[config.mk]
export PLATFORM = asap7
export DESIGN_NAME = moore_vend_fsm_flat
export DESIGN_NICKNAME = d
export VERILOG_FILES = /design/src/rtl/moore_vend_pkg.sv /design/src/rtl/moore_vend_fsm_if.sv /design/src/rtl/moore_vend_coin_sum.sv /design/src/rtl/moore_vend_fsm.sv /design/src/flat_wrapper.sv
export SDC_FILE = /design/constraint.sdc
export NUM_CORES = 1
export LEC_CHECK = 0
export ABC_AREA = 1
export BUFFER_PORTS_ARGS = -buffer_cell BUFx2_ASAP7_75t_R
export CORE_MARGIN = 1.5
export CORE_UTILIZATION = 34
export CORNER = BC
export CTS_CLUSTER_SIZE = 25
export DETAILED_ROUTE_END_ITERATION = 16
export GPL_ROUTABILITY_DRIVEN = 1
export PLACE_DENSITY_LB_ADDON = 0.25
export SYNTH_ARGS = -nofsm -noshare
export SYNTH_HDL_FRONTEND = slang
export SYNTH_SLANG_ARGS = --single-unit
export TNS_END_PERCENT = 100
[constraint.sdc]
# times in ps, capacitances in fF
create_clock -name clock -period 530 [get_ports clock]
set_input_delay 159 -clock clock [delete_from_list [all_inputs] [get_ports clock]]
set_output_delay 159 -clock clock [all_outputs]
set_load 0.5 [all_outputs]
[src/rtl/moore_vend_pkg.sv]
// Shared types and constants for the Moore vending controller.
// Coin values are held in 5-rupee units throughout.
package moore_vend_pkg;

    typedef enum logic [1:0] {
        IDLE     = 2'd0,
        CREDIT   = 2'd1,
        DISPENSE = 2'd2
    } state_t;

    localparam logic [3:0] COIN5  = 4'd1;
    localparam logic [3:0] COIN10 = 4'd2;
    localparam logic [3:0] COIN25 = 4'd5;

    function automatic int credit_w(input int price);
        return $clog2(price / 5 + 1) + 1;
    endfunction

endpackage

[src/rtl/moore_vend_fsm_if.sv]
// Coin/dispense bundle between the coin acceptor, controller and actuator.
// MOORE_VEND_CHANGE_EN adds the changeDue output (rupees).
interface moore_vend_fsm_if;
    logic       fiveRupees;
    logic       tenRupees;
    logic       twentyFiveRupees;
    logic       theProduct;
`ifdef MOORE_VEND_CHANGE_EN
    logic [5:0] changeDue;

    modport master (output fiveRupees, tenRupees, twentyFiveRupees,
                    input  theProduct, changeDue);
    modport slave  (input  fiveRupees, tenRupees, twentyFiveRupees,
                    output theProduct, changeDue);
`else
    modport master (output fiveRupees, tenRupees, twentyFiveRupees,
                    input  theProduct);
    modport slave  (input  fiveRupees, tenRupees, twentyFiveRupees,
                    output theProduct);
`endif
endinterface

[src/rtl/moore_vend_coin_sum.sv]
// Combinational adder: simultaneous coin strobes -> total in 5-rupee units (max 8).
module moore_vend_coin_sum
    import moore_vend_pkg::*;
(
    input  logic       i_five,
    input  logic       i_ten,
    input  logic       i_twentyFive,
    output logic [3:0] o_units
);

    assign o_units = (i_five       ? COIN5  : 4'd0)
                   + (i_ten        ? COIN10 : 4'd0)
                   + (i_twentyFive ? COIN25 : 4'd0);

endmodule

[src/rtl/moore_vend_fsm.sv]
// Moore vending controller: accumulates coins, strobes theProduct one cycle per sale.
// MOORE_VEND_CHANGE_EN enables the registered changeDue output.
module moore_vend_fsm
    import moore_vend_pkg::*;
#(
    parameter int PRICE = 25
) (
    input  logic             clock,
    input  logic             reset,
    moore_vend_fsm_if.slave  bus
);

    localparam int            CW      = credit_w(PRICE);
    localparam int            SW      = 7;
    localparam logic [SW-1:0] PRICE_U = SW'(PRICE / 5);

    state_t          currentState, w_nextState;
    logic [CW-1:0]   r_credit, w_nextCredit;
    logic [3:0]      w_units;
    logic [SW-1:0]   w_base, w_total;

    moore_vend_coin_sum u_coin_sum (
        .i_five       (bus.fiveRupees),
        .i_ten        (bus.tenRupees),
        .i_twentyFive (bus.twentyFiveRupees),
        .o_units      (w_units)
    );

    // A sale consumes the credit, so a DISPENSE cycle restarts from this cycle's coins.
    always_comb begin
        w_nextState  = currentState;
        w_nextCredit = r_credit;
        w_base       = (currentState == DISPENSE) ? '0 : SW'(r_credit);
        w_total      = w_base + SW'(w_units);
        if (w_total >= PRICE_U) begin
            w_nextState  = DISPENSE;
            w_nextCredit = '0;
        end else if (w_total == '0) begin
            w_nextState  = IDLE;
            w_nextCredit = '0;
        end else begin
            w_nextState  = CREDIT;
            w_nextCredit = CW'(w_total);
        end
    end

    always_ff @(posedge clock) begin
        if (!reset) begin
            currentState <= IDLE;
            r_credit     <= '0;
        end else begin
            currentState <= w_nextState;
            r_credit     <= w_nextCredit;
        end
    end

    assign bus.theProduct = (currentState == DISPENSE);

`ifdef MOORE_VEND_CHANGE_EN
    logic [5:0] r_change, w_nextChange;

    always_comb begin
        w_nextChange = '0;
        if (w_total >= PRICE_U)
            w_nextChange = 6'((w_total - PRICE_U) * SW'(5));
    end

    always_ff @(posedge clock) begin
        if (!reset) r_change <= '0;
        else        r_change <= w_nextChange;
    end

    assign bus.changeDue = r_change;
`endif

endmodule

[src/flat_wrapper.sv]
// flat-port wrapper written by rule: the top's interface ports become plain ports
module moore_vend_fsm_flat import moore_vend_pkg::*;
#(
    parameter int PRICE = 25
)
  (clock, reset, bus_fiveRupees, bus_tenRupees, bus_twentyFiveRupees, bus_theProduct);
  moore_vend_fsm_if bus_i ();
  input  logic clock;
  input  logic reset;
  input wire logic [$bits(bus_i.fiveRupees)-1:0] bus_fiveRupees;
  input wire logic [$bits(bus_i.tenRupees)-1:0] bus_tenRupees;
  input wire logic [$bits(bus_i.twentyFiveRupees)-1:0] bus_twentyFiveRupees;
  output wire logic [$bits(bus_i.theProduct)-1:0] bus_theProduct;
  assign bus_i.fiveRupees = bus_fiveRupees;
  assign bus_i.tenRupees = bus_tenRupees;
  assign bus_i.twentyFiveRupees = bus_twentyFiveRupees;
  assign bus_theProduct = bus_i.theProduct;
  moore_vend_fsm #(.PRICE(PRICE)) u_core (.clock(clock), .reset(reset), .bus(bus_i));
endmodule
Yosys cells after proc, flatten, opt, wreduce, memory -nomap -nowiden
Cells that the tools add are included.
{"block": "word_totals", "ff_bits": 6, "input_bits": 5, "output_inout_bits": 1}
{"block": "op_classes", "n_addsub": 3, "n_lt_le_gt_ge": 1, "n_eq_ne": 1, "mux": 6, "bitwise": 1, "reduce_logical": 3}
{"cell": "$add A7 B4 Y7", "n": 1}
{"cell": "$ge A7 B3 Y1 const B", "n": 1}
{"cell": "$logic_not A7 Y1", "n": 1}
{"cell": "$add A4 B2 Y4", "n": 1}
{"cell": "$add A4 B3 Y4", "n": 1}
{"cell": "$mux W2", "n": 2}
{"cell": "$mux W4", "n": 1}
{"cell": "$mux W3", "n": 1}
{"cell": "$reduce_or A3 Y1", "n": 1}
{"cell": "$eq A2 B2 Y1 const B", "n": 1}
{"cell": "$mux W1", "n": 2}
{"cell": "$reduce_or A2 Y1", "n": 1}
{"cell": "$not A1 Y1", "n": 1}

Logic depth before layout (Yosys ltp)
Gate-level depths: netlist of the first run.
{"block": "logic_depth", "ltp_word": 7, "mapped_depth": 9}

Modules after synthesis
Synthesis of the first run repeated with hierarchy kept, for this count alone.
{"block": "unflattened", "hier_cells": 56, "hier_area_um2": 6.721}
{"module": "moore_vend_fsm", "instances": 1, "cells_per_inst": 49, "area_per_inst_um2": 5.963, "seq_area_each_um2": 1.750}
{"module": "moore_vend_coin_sum", "instances": 1, "cells_per_inst": 7, "area_per_inst_um2": 0.758, "seq_area_each_um2": 0.000}

Worst setup path before layout of the first run
OpenSTA, ideal clock, no wires.
{"block": "synth_timing", "path_type": "input to register", "startpoint": "input bus_fiveRupees", "endpoint": "register u_core.currentState[1]", "setup_ps": 15.1, "arrival_time_ps": 308.2, "slack_ps": 206.7, "stages": 8, "n_path_buf": 0, "cell_sequence": "XOR2x2 > NAND2x1 > FAx1 > INVx1 > FAx1 > AOI211x1 > OAI21x1 > AND2x2"}
{"block": "synth_between", "elab_chain_cells": 6}
{"item": "from (decl)", "line": "flat_wrapper.sv:10", "text": "input wire logic [$bits(bus_i.fiveRupees)-1:0] bus_fiveRupees;"}
{"item": "$mux W1", "line": "moore_vend_coin_sum.sv:11", "text": "assign o_units = (i_five ? COIN5 : 4'd0)"}
{"item": "$add A4 B2 Y4", "line": "moore_vend_coin_sum.sv:12", "text": "+ (i_ten ? COIN10 : 4'd0)"}
{"item": "$add A4 B3 Y4", "line": "moore_vend_coin_sum.sv:13", "text": "+ (i_twentyFive ? COIN25 : 4'd0);"}
{"item": "$add A7 B4 Y7", "line": "moore_vend_fsm.sv:34", "text": "w_total = w_base + SW'(w_units);"}
{"item": "$ge A7 B3 Y1", "line": "moore_vend_fsm.sv:35", "text": "if (w_total >= PRICE_U) begin"}
{"item": "$mux W2", "line": "moore_vend_fsm.sv:35"}
{"item": "to (signal assigned)", "line": "moore_vend_fsm.sv:52", "text": "currentState <= w_nextState;"}
{"item": "to (decl)", "line": "moore_vend_fsm.sv:17", "text": "state_t currentState, w_nextState;"}
Every way passes these cells.
A chain may end at the register's enable or synchronous reset.

Final worst setup path of the first run
{"block": "layout_timing", "startpoint": "input bus_twentyFiveRupees", "endpoint": "register u_core.currentState[1]"}
{"block": "layout_between", "elab_chain_cells": 5}
{"item": "from (decl)", "line": "flat_wrapper.sv:12", "text": "input wire logic [$bits(bus_i.twentyFiveRupees)-1:0] bus_twentyFiveRupees;"}
{"item": "$mux W3", "line": "moore_vend_coin_sum.sv:13"}
{"item": "$add A4 B3 Y4", "line": "moore_vend_coin_sum.sv:13"}
{"item": "$add A7 B4 Y7", "line": "moore_vend_fsm.sv:34"}
{"item": "$ge A7 B3 Y1", "line": "moore_vend_fsm.sv:35"}
{"item": "$mux W2", "line": "moore_vend_fsm.sv:35"}
Every way passes these cells.

==> results of run 1 <==
==> worst max-delay path by stage <==
stage / endpoint / slack (ps)
after global routing: u_core.currentState[1]$_SDFF_PN0_ / 200
final: u_core.currentState[1]$_SDFF_PN0_ / 207
after detailed placement: u_core.currentState[1]$_SDFF_PN0_ / 176
after global placement: u_core.currentState[1]$_SDFF_PN0_ / 176
after floorplan: u_core.currentState[1]$_SDFF_PN0_ / 207
after CTS: u_core.currentState[1]$_SDFF_PN0_ / 207
==> power by group through the flow <==
stage | Clock [mW] | Combinational [mW] | Sequential [mW]
6_report | 0.0140 | 0.0211 | 0.0218
3_3_place_gp | 0 | 0.0211 | 0.0223
2_1_floorplan | 0 | 0.0180 | 0.0221
5_1_grt | 0.0149 | 0.0224 | 0.0219
4_1_cts | 0.0142 | 0.0213 | 0.0218
3_5_place_dp | 0 | 0.0212 | 0.0223
==> through the flow <==
stage	util	cells	setup slack [ps]	area, µm²	hold WS [ps]
finish	0.456	94	207	8.08	58.3
global route	0.456	94	200	8.08	60.6
CTS	0.456	94	207	8.08	58.5
detailed placement	0.444	91	176	7.86	58.1
global placement	0.444	91	176	7.86	58.2
floorplan	-	56	207	6.62	56.1
==> flip-flops by register name (all words and copies together), names as in the netlist <==
signal	cells
u_core.currentState	2
u_core.r_credit	4
==> critical path, delay by kind of cell <==
| family | cells | cell delay (ps) |
|---|---|---|
| XOR/XNOR | 1 | 29 |
| AO/OA/AOI/OAI | 2 | 42 |
| adder cells (fa/ha/maj) | 2 | 38 |
| AND/OR/NAND/NOR | 2 | 37 |
| buffers and inverters | 2 | 39 |
==> logic make-up after synthesis <==
kind of cell	Yosys count	synth area share
buffers and inverters	14	0.0991
xor gates and xnor gates	3	0.0727
other	1	0.00661
and+or+nand+nor	16	0.244
AOI/OAI and AO/OA	14	0.251
DFF	6	0.264
adders and majority gates	2	0.0617
==> routing by layer <==
layer	share of wire	GRT usage	up-vias	wire length (µm)
M7	0	0	-	0
M6	0	0	0	0
M5	0.084	0.0193	0	8
M4	0.042	0.0131	8	4
M3	0.42	0.0435	8	40
M2	0.43	0.0480	199	41
M1	-	-	183	-
==> cell type report <==
class | instances | area, µm²
Fill cell | 100 | 9.64
Multi-Input combinational cell | 35 | 4.17
Tap cell | 30 | 0.875
Tie cell | 1 | 0.0437
Timing Repair Buffer | 5 | 0.365
Clock buffer | 3 | 0.219
Sequential cell | 6 | 1.75
Inverter | 14 | 0.656
==> placed cells by master, fill, tap and decap left out <==
cell type | synthesis | routed
INVx3 | 1 | 1
XOR2x2 | 2 | 2
NOR2x2 | 1 | 1
XNOR2x2 | 1 | 1
INVx2 | 1 | 1
TIELOx1 | 1 | 1
AND4x1 | 1 | 1
AOI21x1 | 5 | 5
INVx1 | 12 | 12
AND2x2 | 1 | 1
AO21x1 | 1 | 1
AOI211x1 | 1 | 1
DFFHQNx1 | 6 | 6
FAx1 | 2 | 2
NOR3x1 | 2 | 2
BUFx2 | 0 | 8
NOR2x1 | 6 | 6
NAND2x1 | 5 | 5
OAI21x1 | 7 | 7
==> impl_metrics.tcl, run 1 <==
set metrics [dict create \
    cts_hold_buffers 0 \
    max_slew.worst_pin.slew_ps 64.9 \
    tritoncts "built" \
    synth-async-reset-ratio 0 \
    die_w_um 7.41 \
    fp.dieH_um 7.41 \
    synth.avg_cell_area_um2 0.118 \
    totalWireLength_um 95 \
    pwr-share-comb 0.370 \
    core_region_area_um2 17.7 \
    die-area_um2 54.9 \
    clkPwrFrac 0.246 \
    p_int_mw 0.0351 \
    grt_overflow 0 \
    fin_crit_ps 323 \
    p_per_area_nw_per_um2 7040 \
    synthMostInstantiatedCell "INVx1" \
    clkTransAtPathRegs_ps 10 \
    finalCritPeriodShare 0.610 \
    worstPathCellList "BUFx2 > NAND2x1 > XOR2x2 > FAx1 > INVx1 > FAx1 > AOI211x1 > OAI21x1 > AND2x2" \
    numCtsBuffers 3 \
    switching_share 0.382 \
    fmaxAchievable_ghz 3.09 \
    dp_hpwl_um 82.7 \
    r2r_slack_ps 300 \
    cts_root_buffer "BUFx2" \
    cts_sinks 6 \
    vias_per_cell 4.23 \
    critPathRequiredTime_ps 552 \
    grt_max_degree 6 \
    synth_top_area_cell "DFFHQNx1" \
    tns_ps 0 \
    grt_pass1_wl_um 179 \
    syn2layout_area_growth_pct 22.0 \
    syn_nets 63 \
    crit_path_end_kind "flop" \
    final_max_slew_viol_count 0 \
    ios 6 \
    wl_per_cell_um 1.01 \
    drive_gt1_frac 0.234 \
    track_usage 0.0250 \
    synth-seq-cells 6 \
    hold_viol 0 \
    drt_iter0_markers 1 \
    clk_latency_ps 27 \
    synth.area.top_cells "DFFHQNx1 26%, OAI21x1 12%, AOI21x1 8.8%" \
    hold_path_end "u_core.r_credit[1]$_SDFF_PP0_" \
    reg2reg_depth 9 \
    antenna_cells 0 \
    reg2reg_to "u_core.currentState[1]$_SDFF_PN0_" \
    rsz0062_at_grt "false" \
    yosys_warnings 1 \
    syn_inst 56 \
    hp-start "u_core.r_credit[3]$_SDFF_PP0_" \
    port_buffers 5 \
    via_count 398 \
    synth_top_cell_area_share 0.264 \
    ir_drop_uv 1210 \
    synth_common_cells "12 x INVx1, 7 x OAI21x1, 6 x DFFHQNx1, 6 x NOR2x1" \
    cts_setup_buffers 0 \
    cp-start-kind "primary input" \
    dominantRegCellSynth "DFFHQNx1" \
    slowest_delay_ps 29 \
    power_switching_mw 0.0217 \
    antenna_left 0 \
    drv_cap 0 \
    drt_pass1_iterations 2 \
    slew-limit-headroom 0.797 \
    nets 73 \
    htreeDepth 1 \
    cpMostUsedCell "FAx1" \
    setup.worst_path.start "bus_twentyFiveRupees" \
    yosysSeqAreaShare 0.264 \
    cp_max_fo 5 \
    power.total_mw 0.0569 \
    arrival_ps 346 \
    ys_types 18 \
    cts_buffer_depth 2 \
    critPathKind "primary input to flop" \
    cellLeakagePower_nw 4.06 \
    cts-resized-gates 0 \
    syn_area_um2 6.62 \
    setup_viol 0 \
    gp_congestion 0.469 \
    finClkSkew_ps 1.25 \
    crit_slowest_cell "XOR2x2" \
    status "finished clean" \
    row_count 15 \
    start_util 0.374 \
    grt_pass1_vias 466 \
    hold_depth 3 \
    hp-class "flop to flop" \
    power.share.sequential 0.384 \
    post-route-drc-count 0 \
    r2r_start "u_core.currentState[1]$_SDFF_PN0_" \
]
Power figures use the tool's default switching activity.
==> inputs of run 2 (changes only) <==
==> constraint.sdc (replaced) <==
# times in ps, capacitances in fF
create_clock -name clock -period 290 [get_ports clock]
set_input_delay 87 -clock clock [delete_from_list [all_inputs] [get_ports clock]]
set_output_delay 87 -clock clock [all_outputs]
set_load 0.5 [all_outputs]
==> run 2 against run 1 <==
  * Combinational power up 82%
  * Total power up 82%
  * First-iteration DRC count down 100%
  * Clock skew down 0.25 ps
  * Critical path depth unchanged
  * Final cell count unchanged
  * Die area unchanged
  * Count of clock-buffer cells in the layout unchanged
==> impl_metrics.tcl, run 2 (synthesized netlist as in run 1, its figures left out) <==
set metrics [dict create \
    status "finished clean" \
    hp-class "flop to flop" \
    row_count 15 \
    antenna_left 0 \
    clkPwrFrac 0.242 \
    grt_overflow 0 \
    cellLeakagePower_nw 4.06 \
    rsz0062_at_grt "false" \
    finClkSkew_ps 1.01 \
    fin_crit_ps 252 \
    fin_util 0.456 \
    cts_root_buffer "BUFx2" \
    grt_pass1_vias 432 \
    nets 73 \
    numCtsBuffers 3 \
    clkTransAtPathRegs_ps 9 \
    vias_per_cell 4.64 \
    htreeDepth 1 \
    regMostFlops "u_core.r_credit" \
    grt_max_degree 6 \
    power.share.sequential 0.386 \
    cts_buffer_depth 2 \
    cts-resized-gates 0 \
    setup_viol 0 \
    die_w_um 7.41 \
    syn2layout_area_growth_pct 22.0 \
    finalCritPeriodShare 0.867 \
    fmaxAchievable_ghz 3.98 \
    drt_iter0_markers 0 \
    antenna_cells 0 \
    drive_gt1_frac 0.234 \
    power_switching_mw 0.0391 \
    slew-limit-headroom 0.797 \
    crit_path_end_kind "flop" \
    cp_max_fo 5 \
    gp_congestion 0.464 \
    clk_latency_ps 26 \
    cts_setup_buffers 0 \
    final_max_slew_viol_count 0 \
    largest_register_ffs 4 \
    via_count 436 \
    tritoncts "built" \
    post-route-drc-count 0 \
    pwr-share-comb 0.372 \
    arrival_ps 273 \
    critPathRequiredTime_ps 312 \
    hold_viol 0 \
    grt_pass1_wl_um 169 \
    layout_common_cells "12 x INVx1, 8 x BUFx2, 7 x OAI21x1" \
    hold_ws_ps 58.4 \
    core_region_area_um2 17.7 \
    drv_cap 0 \
    totalWireLength_um 94 \
    mostFrequentLayoutCell "INVx1" \
    cts_hold_buffers 0 \
    power.total_mw 0.103 \
    die-area_um2 54.9 \
    dp_hpwl_um 84.1 \
    max_slew.worst_pin.slew_ps 64.8 \
    cp-start-kind "primary input" \
    drt_pass1_iterations 1 \
    ir_drop_uv 2290 \
    largest_registers "u_core.r_credit: 4 flops, u_core.currentState: 2 flops" \
    wl_per_cell_um 1.00 \
    p_int_mw 0.0642 \
    ios 6 \
    port_buffers 5 \
    critPathKind "primary input to flop" \
    cts_sinks 6 \
    switching_share 0.379 \
    track_usage 0.0240 \
    r2r_slack_ps 60 \
    fp.dieH_um 7.41 \
    start_util 0.374 \
    tns_ps 0 \
    p_per_area_nw_per_um2 12800 \
]
-- run 2: cell counts in the layout (fill, tap and decap cells not counted) --
No cell type changed its count.
-- run 2: stage by stage --
stage	std cells	setup WS, ps	cell area, µm²
global route	94	27.5	8.08
CTS	94	36.8	8.08
finish	94	38.5	8.08
detailed placement	91	6.77	7.86
global placement	91	8.06	7.86
floorplan	56	38.7	6.62
-- run 2: power by group through the flow --
stage	Sequential (mW)	Clock [mW]	Combinational (mW)
3_5_place_dp	0.0407	0	0.0387
3_3_place_gp	0.0407	0	0.0388
2_1_floorplan	0.0403	0	0.0328
4_1_cts	0.0399	0.0254	0.0388
6_report	0.0399	0.0250	0.0385
5_1_grt	0.0400	0.0264	0.0408
-- run 2: final cells by class --
type                            instances  area (µm²)
Fill cell                             103        9.64
Multi-Input combinational cell         35        4.17
Sequential cell                         6        1.75
Tap cell                               30       0.875
Inverter                               14       0.656
Timing Repair Buffer                    5       0.365
Clock buffer                            3       0.219
Tie cell                                1      0.0437
-- run 2: path summary, 6_finish.rpt --
| kind | cells past startpoint | start | endpoint |
|---|---|---|---|
| worst max-delay path | 9 | bus_twentyFiveRupees | u_core.currentState[1]$_SDFF_PN0_ |
| worst min-delay path | 3 | u_core.r_credit[3]$_SDFF_PP0_ | u_core.r_credit[1]$_SDFF_PP0_ |
| worst max register to register | 9 | u_core.currentState[1]$_SDFF_PN0_ | u_core.currentState[1]$_SDFF_PN0_ |
| worst min register to register | 3 | u_core.r_credit[3]$_SDFF_PP0_ | u_core.r_credit[1]$_SDFF_PP0_ |
-- run 2: metal layers --
metal	wire [µm]	share of wire	up-vias	global-route usage
M7	0	0	-	0
M6	0	0	0	0
M5	9	0.096	0	0.0215
M4	6	0.064	7	0.0102
M3	39	0.41	21	0.0407
M2	39	0.41	225	0.0467
M1	-	-	183	-
-- run 2: critical path, stage by stage --
cell and delay [ps]:
BUFx2 17, NAND2x1 16, XOR2x2 29, FAx1 20, INVx1 21, FAx1 18
AOI211x1 20, OAI21x1 21, AND2x2 21
==> inputs of run 3 (changes only) <==
--- a/config.mk
+++ b/config.mk
@@ -5,7 +5,6 @@
 export SDC_FILE = /design/constraint.sdc
 export NUM_CORES = 1
 export LEC_CHECK = 0
-export ABC_AREA = 1
 export BUFFER_PORTS_ARGS = -buffer_cell BUFx2_ASAP7_75t_R
 export CORE_MARGIN = 1.5
 export CORE_UTILIZATION = 34
@@ -16,5 +15,7 @@
 export PLACE_DENSITY_LB_ADDON = 0.25
 export SYNTH_ARGS = -nofsm -noshare
 export SYNTH_HDL_FRONTEND = slang
+export SYNTH_HIERARCHICAL = 1
+export SYNTH_MINIMUM_KEEP_SIZE = 0
 export SYNTH_SLANG_ARGS = --single-unit
 export TNS_END_PERCENT = 100
==> run 3 against run 2 <==
  * Sequential power rose by 9.8%
  * First-iteration DRC count did not move
  * Utilization rose by 1.7 points
  * Global-route usage rose by 0.30 points
  * Synthesized cell count rose by 5.4%
  * Clock power barely moved
  * Count of clock-buffer cells in the layout did not move
  * Synthesized area rose by 13%
  * Worst setup slack got worse by 21 ps
  * Register-to-register slack got worse by 10 ps
  * Critical path type unchanged
  * Highest routed layer unchanged
==> impl_metrics.tcl, run 3 <==
set metrics [dict create \
    synth_top_cell_area_share 0.233 \
    syn_area_um2 7.51 \
    finalCritPeriodShare 0.940 \
    final_max_slew_viol_count 0 \
    slew-limit-headroom 0.867 \
    cellLeakagePower_nw 5.86 \
    die-area_um2 59.3 \
    nFillCells 114 \
    fmaxAchievable_ghz 3.67 \
    via_count 514 \
    dp_cells 102 \
    switching_share 0.341 \
    hold_path_end "u_core/r_credit[0]$_SDFF_PP0_" \
    dominantRegCellSynth "DFFHQNx1" \
    cts_root_buffer "BUFx2" \
    clkPwrFrac 0.182 \
    synth-seq-cells 6 \
    clk_latency_ps 26 \
    post-route-drc-count 0 \
    synth_top_area_cell "DFFHQNx1" \
    syn2layout_area_growth_pct 26.4 \
    dp_hpwl_um 99.2 \
    gp_congestion 0.472 \
    synth-async-reset-ratio 0 \
    cp-start-kind "primary input" \
    crit_path_end_kind "flop" \
    p_int_mw 0.0903 \
    largest_registers "u_core/r_credit: 4 flops, u_core/currentState: 2 flops" \
    drt_iter0_markers 0 \
    ys_types 27 \
    grt_pass1_vias 496 \
    htreeDepth 1 \
    tns_ps 0 \
    reg2reg_to "u_core/r_credit[0]$_SDFF_PP0_" \
    hold_viol 0 \
    hp-class "flop to flop" \
    status "finished clean" \
    mostFrequentLayoutCell "INVx1" \
    grt_overflow 0 \
    cp_max_fo 4 \
    grt_max_degree 8 \
    hold_depth 3 \
    port_buffers 5 \
    power.total_mw 0.137 \
    start_util 0.374 \
    cts_setup_buffers 0 \
    nets 81 \
    hold_ws_ps 66.2 \
    ios 6 \
    clkTransAtPathRegs_ps 10 \
    synthMostInstantiatedCell "INVx1" \
    arrival_ps 289 \
    cts_buffer_depth 2 \
    ir_drop_uv 2190 \
    syn_nets 65 \
    layout_common_cells "9 x INVx1, 8 x BUFx2, 7 x BUFx3" \
    rsz0062_at_grt "false" \
    numCtsBuffers 3 \
    stdcell_count 105 \
    drive_gt1_frac 0.479 \
    r2r_slack_ps 49 \
    fin_util 0.473 \
    cts-resized-gates 0 \
    wl_per_cell_um 1.05 \
    regMostFlops "u_core/r_credit" \
    pwr-share-comb 0.499 \
    synth_common_cells "9 x INVx1, 6 x DFFHQNx1, 4 x AOI21x1, 4 x XNOR2x2" \
    fp.dieH_um 7.70 \
    syn_inst 59 \
    track_usage 0.0270 \
    r2r_start "u_core/currentState[0]$_SDFF_PP0_" \
    finClkSkew_ps 1.16 \
    critPathKind "primary input to flop" \
    synth.avg_cell_area_um2 0.127 \
    power_switching_mw 0.0467 \
    drt_pass1_iterations 1 \
    yosysSeqAreaShare 0.233 \
    fin_crit_ps 273 \
    max_slew.worst_pin.slew_ps 42.6 \
    vias_per_cell 4.90 \
    antenna_cells 0 \
    p_per_area_nw_per_um2 14400 \
    die_w_um 7.70 \
    core_region_area_um2 20.1 \
    totalWireLength_um 110 \
    antenna_left 0 \
    cts_hold_buffers 0 \
    cts_sinks 6 \
    row_count 16 \
    power.share.sequential 0.319 \
    drv_cap 0 \
    largest_register_ffs 4 \
    reg2reg_depth 7 \
    yosys_warnings 34 \
    setup_viol 0 \
    tritoncts "built" \
    synth.area.top_cells "DFFHQNx1 23%, XNOR2x2 8.5%, XOR2x2 6.4%" \
    hp-start "u_core/r_credit[0]$_SDFF_PP0_" \
    grt_pass1_wl_um 204 \
    critPathRequiredTime_ps 307 \
]
-- run 3: changes by cell type after synthesis, moves of 3 or more --
cell | before | now
INVx1 | 12 | 9
NOR2x1 | 6 | 1
OAI21x1 | 7 | 0
XNOR2x2 | 1 | 4
-- run 3: worst max path at each step --
stage / start / to / slack [ps] / cells after the start
after floorplan: bus_twentyFiveRupees / u_core/r_credit[0]$_SDFF_PP0_ / 7 / 8
after global placement: bus_twentyFiveRupees / u_core/r_credit[1]$_SDFF_PP0_ / -14 / 9
after detailed placement: bus_twentyFiveRupees / u_core/r_credit[0]$_SDFF_PP0_ / -14 / 9
after CTS: bus_twentyFiveRupees / u_core/r_credit[0]$_SDFF_PP0_ / 17 / 9
after global routing: bus_twentyFiveRupees / u_core/r_credit[0]$_SDFF_PP0_ / 13 / 9
final: bus_twentyFiveRupees / u_core/r_credit[0]$_SDFF_PP0_ / 17 / 9
-- run 3: per-stage QoR --
stage                     setup slack (ps)  area [µm²]
final                                 17.3        9.49
after global routing                  13.4        9.49
after CTS                             17.3        9.49
after detailed placement             -14.0        9.27
after global placement               -14.0        9.27
after floorplan                       6.54        7.51
-- run 3: layer usage --
metal / GRT usage / routed length [µm]
M7: 0 / 0
M6: 0 / 0
M5: 0.0165 / 8
M4: 0.0106 / 6
M3: 0.0498 / 51
M2: 0.0554 / 44
-- run 3: critical path, cell delays in order --
cell     delay (ps)
BUFx2            16
XOR2x2           28
INVx1             8
OR2x2            18
FAx1             21
XNOR2x2          27
XNOR2x2          27
XOR2x2           26
AND5x1           30
-- run 3: layout make-up --
| cell class | instances | area, µm² | area share |
|---|---|---|---|
| tap | 32 | 0.933 | 0.0983 |
| inverter | 10 | 0.481 | 0.0507 |
| multi-input combinational | 41 | 5.09 | 0.536 |
| sequential | 6 | 1.75 | 0.184 |
| timing repair buffer | 12 | 0.977 | 0.103 |
| clock buffer | 3 | 0.219 | 0.0230 |
| tie | 1 | 0.0437 | 0.00461 |
-- run 3: logic make-up after synthesis --
logic type,count (synthesis),share of synthesized area
and+or+nand+nor,16,0.210
adders and majority gates,2,0.0447
other,1,0.00583
buffers and inverters,11,0.0835
DFF,6,0.233
xor gates and xnor gates,10,0.219
AOI/OAI and AO/OA,13,0.204
-- run 3: power groups by stage --
stage | combinational, mW | clock [mW] | sequential [mW]
global route | 0.0713 | 0.0271 | 0.0440
detailed placement | 0.0687 | 0 | 0.0446
CTS | 0.0688 | 0.0254 | 0.0438
global placement | 0.0685 | 0 | 0.0445
floorplan | 0.0536 | 0 | 0.0441
finish | 0.0683 | 0.0249 | 0.0438
